## config.mk

```make
export PLATFORM = asap7
export DESIGN_NAME = toggle_sched
export DESIGN_NICKNAME = d
export VERILOG_FILES = /design/src/rtl/toggle_sched.sv
export SDC_FILE = /design/constraint.sdc
export NUM_CORES = 1
export LEC_CHECK = 0
export BUFFER_PORTS_ARGS = -buffer_cell BUFx4_ASAP7_75t_R
export CAP_MARGIN = 20
export CORE_MARGIN = 1
export CORE_UTILIZATION = 35
export CORNER = TC
export CTS_BUF_LIST = BUFx4_ASAP7_75t_R BUFx8_ASAP7_75t_R
export CTS_CLUSTER_SIZE = 20
export DETAILED_ROUTE_END_ITERATION = 7
export PLACE_DENSITY = 0.67
export SLEW_MARGIN = 20
export SYNTH_ARGS = -nofsm -noshare
export SYNTH_HDL_FRONTEND = slang
export SYNTH_SLANG_ARGS = --single-unit
```

## constraint.sdc

```tcl
# times in ps, capacitances in fF
create_clock -name clk -period 310 [get_ports clk]
set_input_delay 0 -clock clk [delete_from_list [all_inputs] [get_ports clk]]
set_output_delay 0 -clock clk [all_outputs]
set_load 0.5 [all_outputs]
```

## src/rtl/toggle_sched.sv

```systemverilog
// Round-robin scheduler granting one T flip-flop toggle at a time, with clear-all and relay cooldown.
// Latency: request sampled at edge k -> ack/t_out pulse during cycle k+1; grants spaced >= GAP+1 cycles.
// Backpressure: req is a level held until ack; req/clr are ignored while busy (COOL), losers wait in RR order.
module toggle_sched #(
  parameter int N_REQ = 4,
  parameter int N_OUT = 4,
  parameter int OUT_W = 2,
  parameter int GAP   = 8,
  parameter int GAP_W = 4
) (
  input  logic                   clk,
  input  logic                   rst,
  input  logic [N_REQ-1:0]       req,
  input  logic [N_REQ*OUT_W-1:0] sel,
  input  logic                   clr,
  output logic [N_REQ-1:0]       ack,
  output logic [N_OUT-1:0]       t_out,
  output logic [N_OUT-1:0]       q,
  output logic                   busy,
  output logic                   err
);

  localparam int RR_W = $clog2(N_REQ);

  typedef enum logic {IDLE, COOL} state_t;

  state_t           state, state_d;
  logic [GAP_W-1:0] cnt, cnt_d;
  logic [RR_W-1:0]  rr_ptr, rr_d;
  logic [N_REQ-1:0] ack_d;
  logic [N_OUT-1:0] t_d, q_d;
  logic             busy_d, err_d;

  logic [RR_W-1:0]  win;
  logic             found;
  int               idx;
  logic [OUT_W-1:0] sel_w;
  logic [N_OUT-1:0] sel_oh;
  logic             in_range;

  // Round-robin search: first requester at or above rr_ptr, wrapping.
  always_comb begin
    win   = '0;
    found = 1'b0;
    idx   = 0;
    for (int i = 0; i < N_REQ; i++) begin
      idx = (int'(rr_ptr) + i) % N_REQ;
      if (!found && req[idx[RR_W-1:0]]) begin
        found = 1'b1;
        win   = idx[RR_W-1:0];
      end
    end
  end

  assign sel_w    = sel[int'(win)*OUT_W +: OUT_W];
  assign sel_oh   = N_OUT'(1) << sel_w;
  assign in_range = (int'(sel_w) < N_OUT);

  // Next-state and next-output logic; every output is registered below.
  always_comb begin
    state_d = state;
    cnt_d   = cnt;
    rr_d    = rr_ptr;
    ack_d   = '0;
    t_d     = '0;
    q_d     = q;
    err_d   = 1'b0;
    busy_d  = 1'b0;
    case (state)
      IDLE: begin
        if (clr) begin
          // Pulse only the outputs currently on so the bank ends all-off.
          t_d     = q;
          q_d     = '0;
          state_d = COOL;
          cnt_d   = GAP_W'(GAP - 1);
        end else if (found) begin
          ack_d   = N_REQ'(1) << win;
          rr_d    = (win == RR_W'(N_REQ - 1)) ? '0 : win + 1'b1;
          state_d = COOL;
          cnt_d   = GAP_W'(GAP - 1);
          if (in_range) begin
            t_d = sel_oh;
            q_d = q ^ sel_oh;
          end else begin
            err_d = 1'b1;
          end
        end
      end
      COOL: begin
        if (cnt == '0) begin
          state_d = IDLE;
        end else begin
          cnt_d = cnt - 1'b1;
        end
      end
      default: state_d = IDLE;
    endcase
    busy_d = (state_d == COOL);
  end

  // State and output registers with synchronous reset.
  always_ff @(posedge clk) begin
    if (rst) begin
      state  <= IDLE;
      cnt    <= '0;
      rr_ptr <= '0;
      ack    <= '0;
      t_out  <= '0;
      q      <= '0;
      busy   <= 1'b0;
      err    <= 1'b0;
    end else begin
      state  <= state_d;
      cnt    <= cnt_d;
      rr_ptr <= rr_d;
      ack    <= ack_d;
      t_out  <= t_d;
      q      <= q_d;
      busy   <= busy_d;
      err    <= err_d;
    end
  end

endmodule
```

==> metrics.yaml <==
global_route:
  track_usage: 0.04954
  grt_overflow: 0
  grt_pass1_vias: 1253
  grt_pass1_wl_um: 507
  grt_max_degree: 12
critical_path:
  start_kind: "register"
  critical_path_buf_inv_count: 2
  worst-setup-path-type: "register to register"
  cp_cell_sequence: "BUFx3 > AO221x1 > BUFx3 > OA31x2 > OA21x2 > OR3x2 > OA211x2 > OR3x1"
  critical_path_arrival_ps: 362
  critPathMaxFanout: 7
  endpoint_kind: "register"
  cp_slowest_cell: "DFFHQNx1"
  cp_top_family: "compound AO/OA/AOI/OAI gates"
  cpMostUsedCell: "BUFx3"
  cpPeakStageDelay_ps: 68
  worst_ep_required_time_ps: 358
placed_design:
  numPortBuffers: 27
  place_area_um2: 20.43
  dp_hpwl_um: 252.6
  gp_congestion: 0.4817
floorplanning:
  die_area_um2: 75.27
  initial_core_util: 0.3625
  die_x_um: 8.676
  die_h_um: 8.676
  boundaryPins: 29
  num_rows: 24
  coreArea_um2: 43.04
sta:
  hold_viol: 0
  drv_slew: 0
  holdWs_ps: 8.077
  relSlewSlack: 0.8328
  period_share: 1.015
  fin_setup_tns_ps: -4.779
  finalSetupViolations: 1
  worst_clock_skew_ps: 2.272
  max_slew.worst_pin.slew_ps: 53.49
  setup_ws_ps: -4.779
  max_freq_mhz: 3177
  fin_crit_ps: 314.8
  rsz0062_at_grt: "true"
yosys:
  avgSynthCellArea_um2: 0.1219
  ys_types: 24
  yosysSeqAreaShare: 0.3551
  syn_area_um2: 15.60
  yosysWarnings: 1
  ys_ff_latch: 19
  netlist_instances: 128
  syn_nets: 143
layout:
  stdcell_area_um2: 21.46
  area_growth_pct: 37.57
  num_antenna_cells: 0
  layout.nets: 190
  final_util: 0.4986
  drive_above_1_share: 0.4540
clocking:
  cts_buffer_depth: 2
  clk_pin_slew_ps: 21
  clock_latency_ps: 51
  cts-root-buf: "BUFx4"
  htreeDepth: 1
  clock-sinks: 19
  cts_tree: "built"
  cts_buffers: 3
flow_run:
  cap_violations: 0
min_path:
  hp-class: "input port to register"
detailed_routing:
  via_per_inst: 5.887
  drt_pass1_iterations: 3
  finalWirelength_um: 300
  drtIter0Drc: 20
  wl_per_cell_um: 1.351
  drc: 0
  ant_nets: 0
  num_vias: 1307
power_and_ir_drop:
  ir_drop_mv: 2.530
  power.total_w: 0.0001955
  total_leakage_power_nw: 19.07
  power.density_nw_per_um2: 9110
outcome:
  status: "finished with violations"
  violations: "setup timing"
==> stage by stage <==
step,cells,worst slack (ps)
2_1_floorplan,128,1.489
3_3_place_gp,211,1.864
3_5_place_dp,211,-1.610
4_1_cts,220,-1.874
5_1_grt,222,-9.384
6_report,222,-4.779
==> cell usage in the layout (no fill, tap or decap), types with 3 or more instances in the layout <==
| cell | n |
|---|---|
| BUFx4 | 30 |
| OA21x2 | 8 |
| OR3x1 | 3 |
| INVx1 | 24 |
| AND4x1 | 6 |
| BUFx2 | 4 |
| AO21x1 | 5 |
| AO32x1 | 4 |
| AND3x1 | 13 |
| OA211x2 | 7 |
| AND2x2 | 6 |
| NOR2x1 | 4 |
| NAND2x1 | 7 |
| OR3x2 | 3 |
| DFFHQNx1 | 19 |
| AO221x1 | 4 |
| BUFx3 | 14 |
==> per-layer routing <==
metal	global-route usage	wire, um	vias up	part of all wire
M1	-	-	544	-
M2	0.1021	107	668	0.36
M3	0.1043	148	78	0.49
M4	0.02107	28	17	0.093
M5	0.01188	15	0	0.050
M6	0	0	0	0
M7	0	0	-	0
==> final cells by class <==
class	count	area, um^2
tap	48	1.400
multi-input combinational	81	8.792
sequential	19	5.540
tie	1	0.04374
clock buffer	3	0.3062
inverter	24	1.050
clock inverter	1	0.05832
timing repair buffer	45	4.272
fill	221	21.58
==> logic make-up (layout without fill, tap and decap cells) <==
| logic type | count (synthesis) | count (layout) | synth area share |
|---|---|---|---|
| DFF | 19 | 19 | 0.3551 |
| xor gates and xnor gates | 2 | 2 | 0.02056 |
| buffers and inverters | 27 | 73 | 0.08598 |
| AOI/OAI and AO/OA | 33 | 33 | 0.2579 |
| other | 1 | 1 | 0.002804 |
| and+or+nand+nor | 46 | 46 | 0.2776 |
==> path summary, 6_finish.rpt <==
kind | start | to | slack, ps | depth (start not counted)
worst max-delay path | rr_ptr[1] | q[0] | -5 | 8
worst min-delay path | rst | cnt[3] | 8 | 4
worst max register to register | rr_ptr[1] | q[0] | -5 | 8
worst min register to register | cnt[3] | cnt[3] | 68 | 2
==> sequential cells by signal, indices dropped and copies added (netlist names) <==
name,flops
ack,4
rr_ptr,2
t_out,4
state,1
q,4
cnt,4
==> cell usage after synthesis <==
| library cell | number | area, um^2 |
|---|---|---|
| OR4x1 | 1 | 0.1021 |
| DFFHQNx1 | 19 | 5.540 |
| INVx1 | 24 | 1.050 |
| OA31x2 | 2 | 0.4374 |
| OR3x1 | 3 | 0.2624 |
| AND2x2 | 6 | 0.5249 |
| BUFx6f | 1 | 0.1458 |
| OAI21x1 | 1 | 0.1166 |
| AOI221x1 | 1 | 0.2041 |
| AO32x1 | 4 | 0.4666 |
| OA21x2 | 8 | 0.8165 |
| TIELOx1 | 1 | 0.04374 |
| OR3x2 | 3 | 0.3062 |
| BUFx2 | 2 | 0.1458 |
| AO221x1 | 5 | 0.7290 |
| NOR2x1 | 4 | 0.3499 |
| OA211x2 | 7 | 0.8165 |
| NAND2x1 | 7 | 0.6124 |
| AND3x1 | 13 | 1.137 |
| XNOR2x2 | 2 | 0.3208 |
| AO21x1 | 5 | 0.4374 |
| AND4x1 | 6 | 0.6124 |
| AND3x2 | 1 | 0.1021 |
| NOR3x1 | 2 | 0.3208 |
==> report_power, final <==
| group | leakage, nW | internal [W] | switching (W) |
|---|---|---|---|
| sequential | 4.24 | 0.0000801 | 0.00000360 |
| combinational | 14.4 | 0.0000396 | 0.0000318 |
| clock | 0.409 | 0.0000184 | 0.0000220 |
| total | 19.1 | 0.000138 | 0.0000574 |
==> worst reg2reg max path: stages, from the launching register on <==
cell      delay (ps)
DFFHQNx1          68
BUFx3             30
AO221x1           34
BUFx3             22
OA31x2            23
OA21x2            27
OR3x2             44
OA211x2           37
OR3x1             27
==> repair_timing <==
action | CTS | global route
hold buffers | 4 | 0
pin swaps | 4 | 10
resized for setup | 1 | 1
hold endpoints to repair | 8 | 0
gates cloned | 0 | 0
endpoints found under the setup margin | 1 | 1
setup buffers | 1 | 2
No activity file was read; power rests on OpenSTA's default activity.
